### config.mk
export PLATFORM = ihp-sg13g2
export DESIGN_NAME = xbar_tsi_switch
export DESIGN_NICKNAME = d
export VERILOG_FILES = /design/src/rtl/xbar_tsi_switch.sv
export SDC_FILE = /design/constraint.sdc
export NUM_CORES = 2
export LEC_CHECK = 0
export BUFFER_PORTS_ARGS = -buffer_cell sg13g2_buf_2
export CORE_MARGIN = 22
export CORE_UTILIZATION = 25
export CTS_CLUSTER_SIZE = 5
export DETAILED_ROUTE_END_ITERATION = 16
export GPL_TIMING_DRIVEN = 1
export SLEW_MARGIN = 20
export SYNTH_ARGS = -nofsm -noshare
export SYNTH_HDL_FRONTEND = slang
export SYNTH_SLANG_ARGS = --single-unit
### constraint.sdc
create_clock -name clk -period 1.85 [get_ports clk]
set_clock_uncertainty 0.15 [all_clocks]
set_input_delay 0.2775 -clock clk [delete_from_list [all_inputs] [get_ports clk]]
set_output_delay 0.2775 -clock clk [all_outputs]
set_load 0.02 [all_outputs]
### src/rtl/xbar_tsi_switch.sv
`default_nettype none
// +----------------------------------------------------------------------------+
// | xbar_tsi_switch                                                            |
// | Ping-pong time-slot-interchange crossbar with a double-buffered map.       |
// | Rev 1.0                                                                    |
// +----------------------------------------------------------------------------+
module xbar_tsi_switch #(
  parameter int PORTS = 4,
  parameter int SLOTS = 8,
  parameter int WIDTH = 8,
  localparam int PW = $clog2(PORTS),
  localparam int SW = $clog2(SLOTS)
) (
  input  logic                   clk,
  input  logic                   rst,
  input  logic                   en,
  input  logic [PORTS*WIDTH-1:0] in_data,
  input  logic [PORTS-1:0]       in_valid,
  output logic [PORTS*WIDTH-1:0] out_data,
  output logic [PORTS-1:0]       out_valid,
  output logic [SW-1:0]          out_slot,
  output logic                   frame_start,
  input  logic                   cfg_we,
  input  logic [PW-1:0]          cfg_port,
  input  logic [SW-1:0]          cfg_slot,
  input  logic [PW-1:0]          cfg_src_port,
  input  logic [SW-1:0]          cfg_src_slot,
  input  logic                   cfg_en,
  input  logic                   cfg_commit,
  output logic                   cfg_busy
);

  // Map entry layout: {en, src_port, src_slot}
  localparam int c_EW  = 1 + PW + SW;
  localparam int c_NP2 = 1 << PW;

  logic [SW-1:0]   r_cur_slot;
  logic            r_bank_sel;
  logic            r_pending;
  logic [WIDTH:0]  r_bank   [2][SLOTS][PORTS];
  logic [c_EW-1:0] r_shadow [PORTS][SLOTS];
  logic [c_EW-1:0] r_active [PORTS][SLOTS];

  logic                   w_wrap;
  logic                   w_apply;
  logic [c_EW-1:0]        w_new_entry;
  logic [WIDTH:0]         w_rbank [SLOTS][c_NP2];
  logic [c_EW-1:0]        w_entry [PORTS];
  logic [WIDTH:0]         w_word  [PORTS];
  logic [PORTS*WIDTH-1:0] w_next_data;
  logic [PORTS-1:0]       w_next_valid;

  assign w_wrap      = en && (r_cur_slot == SW'(SLOTS - 1));
  assign w_apply     = w_wrap && (r_pending || cfg_commit);
  assign w_new_entry = {cfg_en, cfg_src_port, cfg_src_slot};
  assign cfg_busy    = r_pending;

  always_ff @(posedge clk or negedge rst) begin
    if (!rst) begin
      r_cur_slot <= '0;
      r_bank_sel <= 1'b0;
      r_pending  <= 1'b0;
    end else if (en) begin
      r_cur_slot <= r_cur_slot + SW'(1);
      if (w_wrap) r_bank_sel <= ~r_bank_sel;
      if (w_apply) r_pending <= 1'b0;
      else if (cfg_commit) r_pending <= 1'b1;
    end
  end

  always_ff @(posedge clk or negedge rst) begin
    if (!rst) begin
      for (int b = 0; b < 2; b++)
        for (int s = 0; s < SLOTS; s++)
          for (int p = 0; p < PORTS; p++)
            r_bank[b][s][p] <= '0;
    end else if (en) begin
      for (int p = 0; p < PORTS; p++)
        r_bank[r_bank_sel][r_cur_slot][p] <= {in_valid[p], in_data[p*WIDTH +: WIDTH]};
    end
  end

  // Active copies the pre-write shadow, so a same-cycle cfg_we lands in shadow only.
  always_ff @(posedge clk or negedge rst) begin
    if (!rst) begin
      for (int o = 0; o < PORTS; o++)
        for (int s = 0; s < SLOTS; s++) begin
          r_shadow[o][s] <= '0;
          r_active[o][s] <= '0;
        end
    end else begin
      if (w_apply)
        for (int o = 0; o < PORTS; o++)
          for (int s = 0; s < SLOTS; s++)
            r_active[o][s] <= r_shadow[o][s];
      for (int o = 0; o < PORTS; o++)
        if (cfg_we && (cfg_port == PW'(o))) r_shadow[o][cfg_slot] <= w_new_entry;
    end
  end

  // Read bank padded to a power-of-two port count; unused source ports read as idle.
  for (genvar s = 0; s < SLOTS; s++) begin : g_rd_slot
    for (genvar p = 0; p < c_NP2; p++) begin : g_rd_port
      if (p < PORTS) begin : g_real
        assign w_rbank[s][p] = r_bank[~r_bank_sel][s][p];
      end else begin : g_pad
        assign w_rbank[s][p] = '0;
      end
    end
  end

  for (genvar o = 0; o < PORTS; o++) begin : g_out
    assign w_entry[o]      = r_active[o][r_cur_slot];
    assign w_word[o]       = w_rbank[w_entry[o][SW-1:0]][w_entry[o][SW +: PW]];
    assign w_next_valid[o] = w_entry[o][c_EW-1] & w_word[o][WIDTH];
    assign w_next_data[o*WIDTH +: WIDTH] = w_entry[o][c_EW-1] ? w_word[o][WIDTH-1:0] : '0;
  end

  always_ff @(posedge clk or negedge rst) begin
    if (!rst) begin
      out_data    <= '0;
      out_valid   <= '0;
      out_slot    <= '0;
      frame_start <= 1'b0;
    end else if (en) begin
      out_data    <= w_next_data;
      out_valid   <= w_next_valid;
      out_slot    <= r_cur_slot;
      frame_start <= (r_cur_slot == '0);
    end
  end

endmodule
`default_nettype wire

# [Word-level counts from Yosys, hierarchy flattened]
# Cells that the tools add are included.
[totals] reg_bits=1005 in_bits=52 wordCells=258
[op_classes] add_sub_neg=1 magnitude_cmp=15 n_eq_ne=4 mux=71 bitwise=17 reduce_logical=15
[ops] op="bitwise mux 576 bit" count=4
[ops] op="two-way mux 288 bit" count=7
[ops] op="demux 288 bit (select 1 bit)" count=4
[ops] op="binary-select mux 36 bit (select 3 bit)" count=4
[ops] op="demux 36 bit (select 3 bit)" count=4
[ops] op="two-way mux 36 bit" count=9
[ops] op="bitwise mux 48 bit" count=4
[ops] op="two-way mux 9 bit" count=9
[ops] op="binary-select mux 6 bit (select 3 bit)" count=4
[ops] op="binary-select mux 9 bit (select 2 bit)" count=4
[ops] op="two-way mux 6 bit" count=9
[ops] op="two-way mux 8 bit" count=4
[ops] op="two-way mux 27 bit" count=1
[ops] op=">= comparator 4 bit (second input constant)" count=6
[ops] op="inverter 3 -> 4 bit" count=6
[ops] op="demux 6 bit (select 3 bit)" count=1
[ops] op="two-way mux 18 bit" count=1
[ops] op=">= comparator 3 bit (second input constant)" count=4
[ops] op="inverter 2 -> 3 bit" count=4
[ops] op="logical AND 1 bit" count=9
[ops] op="less-than comparator 4 x 1 -> 1 bit (second input constant)" count=2
[ops] op="bitwise AND 1 bit" count=4
[ops] op="equality test 2 bit (second input constant)" count=2
[ops] op=">= comparator 2 bit (second input constant)" count=2
[ops] op="12 further kinds" count=15

# [Depth between registers and ports, before layout]
[logic_depth] ltp_word=12 ltp_mapped=15 depth_no_buf=8

# [Worst setup path after synthesis]
# No wires, ideal clock.
[synth_timing] path_type="register to register" start="register r_cur_slot[2]" end="register out_data[2]" setup_time_ns=0.123 arrival_time_ns=1.585 setup_slack_ns=-0.008 path_stages_with_launch=12 path_buffers=5 period_less_slack_ns=1.858 cell_sequence="dfrbpq_1 > buf_8 > buf_16 > mux2_1 > mux4_1 > buf_4 > buf_16 > buf_4 > mux4_1 > mux4_1 > a221oi_1 > o21ai_1"
[synth_between] elab_chain_cells=12
[synth_rtl] item="start, declared" line_no="37" text="logic [SW-1:0] r_cur_slot;"
[synth_rtl] item="start signal, assigned" line_no="64" text="r_cur_slot <= r_cur_slot + SW'(1);"
[synth_rtl] item="inverter 3 -> 4 bit (implied by the code) (*)" line_no="113" text="assign w_entry[o] = r_active[o][r_cur_slot];"
[synth_rtl] item="binary-select mux 6 bit (select 3 bit) (*)" line_no="113"
[synth_rtl] item="two-way mux 6 bit (implied by the code) (*) (2 in a row)" line_no="113"
[synth_rtl] item="inverter 3 -> 4 bit (implied by the code)" line_no="114" text="assign w_word[o] = w_rbank[w_entry[o][SW-1:0]][w_entry[o][SW +: PW]];"
[synth_rtl] item="binary-select mux 36 bit (select 3 bit)" line_no="114"
[synth_rtl] item="two-way mux 36 bit (implied by the code) (2 in a row)" line_no="114"
[synth_rtl] item="binary-select mux 9 bit (select 2 bit)" line_no="114"
[synth_rtl] item="two-way mux 9 bit (implied by the code) (2 in a row)" line_no="114"
[synth_rtl] item="two-way mux 8 bit (*)" line_no="116" text="assign w_next_data[o*WIDTH +: WIDTH] = w_entry[o][c_EW-1] ? w_word[o][WIDTH-1:0] : '0;"
[synth_rtl] item="end signal, assigned" line_no="126" text="out_data <= w_next_data;"
[synth_rtl] item="end, declared" line_no="19" text="output logic [PORTS*WIDTH-1:0] out_data,"
# Mark *: on every way between the ends. The rest lies on a longest branch, timed or not. The select of a mux whose other input is x is not followed.
# A chain may end at the register's enable or synchronous reset.

# [Worst setup path after layout]
[layout_timing] start="register r_cur_slot[2]" end="register out_data[8]"
# Same word-level chain as after synthesis.

==> results.tsv <==
stage	metric	value	unit
worst_setup_path	CP max FO	5	
pwr	P_leak	19800	nW
synthesis	synthesis-stage register bit count	1005	
timing	RSZ-0062 raised after global routing	true	
clocking	cts bufs inserted	250	
timing	Fmax	0.418	GHz
placement	gp weighted congestion	0.596	
outcome	status	finished, violations left	
timing	setup TNS	-19.32	ns
global_route	all-layer global routing usage	0.0757	
clocking	TritonCTS Sinks	1005	
worst_setup_path	Crit. End Element	flop	
route	WL/cell	53.2	um
worst_setup_path	Startpoint Class	flop	
clocking	CTS Root Cell	buf_16	
worst_setup_path	CP Depth	15	
floorplanning	Tapcells	0	
clocking	CTS tree	built	
floorplanning	Core ar.	0.430	mm2
timing	Rel. slew slack	0.810	
timing	Least-Margin Pin Slew	0.475	ns
global_route	first-pass GRT wire length	413	mm
timing	Tmin final	2.39	ns
worst_setup_path	CP Capture Point	out_data[8]	
final_layout	Area growth syn-to-layout	23.6	%
synthesis	Mean Syn Cell Area	23.4	um2
route	ANT nets after route	0	
route	drt pass-1 iters	5	
worst_setup_path	reg-to-reg endpoint	out_data[8]	
job	Max Cap Violations	0	
worst_setup_path	required time of the critical path	2.03	ns
global_route	vias in the first global route	44800	
timing	max-slew violations	0	
synthesis	Netlist cell types	40	
worst_setup_path	Setup CP Type	reg2reg	
timing	final setup vio count	117	
final_layout	most frequent cells in the layout	mux2_1 (1,136), dfrbpq_1 (1,003), buf_1 (808), mux4_1 (499), buf_16 (375)	
global_route	total gr overflow	0	
final_layout	Inserted Diodes	0	
worst_setup_path	Crit-path slowest cell	a221oi_1	
worst_setup_path	reg2reg setup slack	-0.54	ns
worst_hold_path	worst min path class	reg2reg	
synthesis	Top FF cell, synth	dfrbpq_1	
placement	pre-CTS setup slack	-0.851	ns
synthesis	Post-Syn Nets	4667	
worst_setup_path	crit-path cells	buf_8, buf_8, mux2_1, mux2_1, a221oi_1, buf_4, buf_8, or2_1, buf_8, buf_1, nor2_2, nand3_1, buf_4, nand3_1, o21ai_1	
global_route	initial antenna violation count	7	
clocking	worst skew pair latency	0.47	ns
clocking	H-tree levels	5	
worst_setup_path	CP max stage delay	0.30	ns
worst_setup_path	crit path buf inv count	7	
worst_setup_path	worst r2r src	r_cur_slot[2]	
route	DR iter-0 viols	3558	
timing	final setup margin	-0.544	ns
worst_setup_path	CP startpoint	r_cur_slot[2]	
synthesis	Synth Warn #	1	
placement	Port Buf Inserts	92	
floorplanning	number of core rows	173	
placement	DP Cell Count	5191	
final_layout	# nets final	5667	
pwr	overall power	144	mW
global_route	largest net degree at the start of global routing	17	
final_layout	final std cells w/o fill	5622	
floorplanning	full die area	0.492	mm2
clocking	Clock transition at path regs	0.02	ns
route	Vias	43400	
placement	hpwl dp	231	mm
synthesis	sequential share of the synthesized area	0.456	
route	DRC Markers	0	
timing	fin crit share	1.29	
route	total wire length	299	mm
floorplanning	io pins	93	
final_layout	fraction of layout cells with a size suffix above 1	0.214	
floorplanning	Die Ht	702	um
pwr	total power per unit cell area	1080	mW/mm2
worst_setup_path	Worst path most repeated cell	buf_8	
timing	max-fanout violation count	1	
final_layout	most common cell after layout, fill and taps aside	mux2_1	
worst_setup_path	R2R depth	15	
route	vias per cell	7.73	
worst_setup_path	cell family with most CP delay	buffers and inverters	
synthesis	Post-Synthesis Cells	4615	
outcome	failing checks	fanout limit, setup timing	
clocking	Longest Clk Path Bufs	4	
floorplanning	Initial Utilization	0.252	
worst_setup_path	Worst EP arrival	2.57	ns
floorplanning	floorplan die width	702	um
timing	Fin. Hold Viols	0	
synthesis	mapped cell area	0.108	mm2
pwr	Peak VDD IR	25.8	mV
==> sequential cells by signal, summed over array words and instances (netlist names), 3 cells and up <==
register	cells
r_shadow	192
out_slot	3
r_bank	576
out_data	32
out_valid	4
r_active	192
r_cur_slot	3
==> cells by family (layout without fill, tap and decap cells) <==
group,after synthesis,after routing,synth area share
xor+xnor,4,4,0.000537
simple gates,659,659,0.0534
compound gates,322,322,0.0323
buf+inv,985,1992,0.0908
mux,1640,1640,0.367
flops,1005,1005,0.456
==> per-stage QoR <==
step	cell area, um2	hold slack, ns	util
floorplan	108000	0.147	-
global placement	116000	0.132	0.270
detailed placement	116000	0.136	0.270
CTS	131000	0.00782	0.305
global route	134000	0.0229	0.311
finish	134000	0.146	0.311
==> worst min-delay path: cells and delay by family, from the launching register on <==
family | cells | cell delay, ns
buffers and inverters | 1 | 0.03
DFF | 1 | 0.17
AOI/OAI and AO/OA | 1 | 0.05
==> worst min path at each step <==
stage                          endpoint  slack, ns           from  depth (start not counted)
final                       out_slot[0]       0.15    out_slot[0]                          2
after detailed placement    out_slot[0]       0.14    out_slot[0]                          2
after CTS                  r_shadow[93]      0.008    cfg_slot[2]                          4
after global routing       r_shadow[93]       0.02    cfg_slot[2]                          4
after global placement      out_slot[0]       0.13    out_slot[0]                          2
after floorplan           r_active[136]       0.15  r_active[136]                          1
==> layer usage <==
layer,GRT usage,wire (um)
Metal2,0.165,137000
Metal3,0.133,143000
Metal4,0.00513,16200
Metal5,0.00228,3460
==> repair_timing <==
item                                    4_1_cts  5_1_grt
hold buffers                                 45        1
endpoints found under the hold margin       503       16
setup buffers                                73       85
gates resized for setup                     219      220
pin swaps                                    89      126
endpoints found under the setup margin      491      407
==> power breakdown <==
| group | switching [mW] | total (mW) | internal, mW |
|---|---|---|---|
| clock | 8.44 | 28.8 | 20.3 |
| combinational | 29.8 | 68.6 | 38.8 |
| sequential | 5.47 | 46.5 | 41.0 |
| total | 43.7 | 144 | 100 |
==> cell type report <==
| cell class | count | area, um2 |
|---|---|---|
| inverter | 63 | 381 |
| timing repair buffer | 1670 | 22700 |
| fill | 26600 | 296000 |
| clock buffer | 259 | 11700 |
| sequential | 1005 | 49200 |
| multi-input combinational | 2625 | 49500 |
==> cells in the mapped netlist (6+ instances only) <==
cell	count	area, um2
nand3b_1	15	191
inv_2	6	43.5
buf_1	600	4350
o21ai_1	115	1040
a21o_1	20	254
buf_4	104	1510
and2_1	42	381
or3_1	9	114
nand4_1	34	370
and4_1	11	160
buf_8	91	2150
a22oi_1	67	727
buf_16	8	363
nor4_1	19	207
a221oi_1	66	958
dfrbpq_1	1005	49200
nand2b_1	23	209
buf_2	119	1080
a21oi_1	51	463
nand2_1	195	1420
nand3_1	71	644
nor2_1	112	813
or2_1	20	181
mux2_1	1141	20700
inv_1	56	305
mux4_1	499	19000
nor3_1	45	408
nor2b_1	36	327
nor2_2	6	65.3
Note: power is estimated with default switching activity, not from simulation.
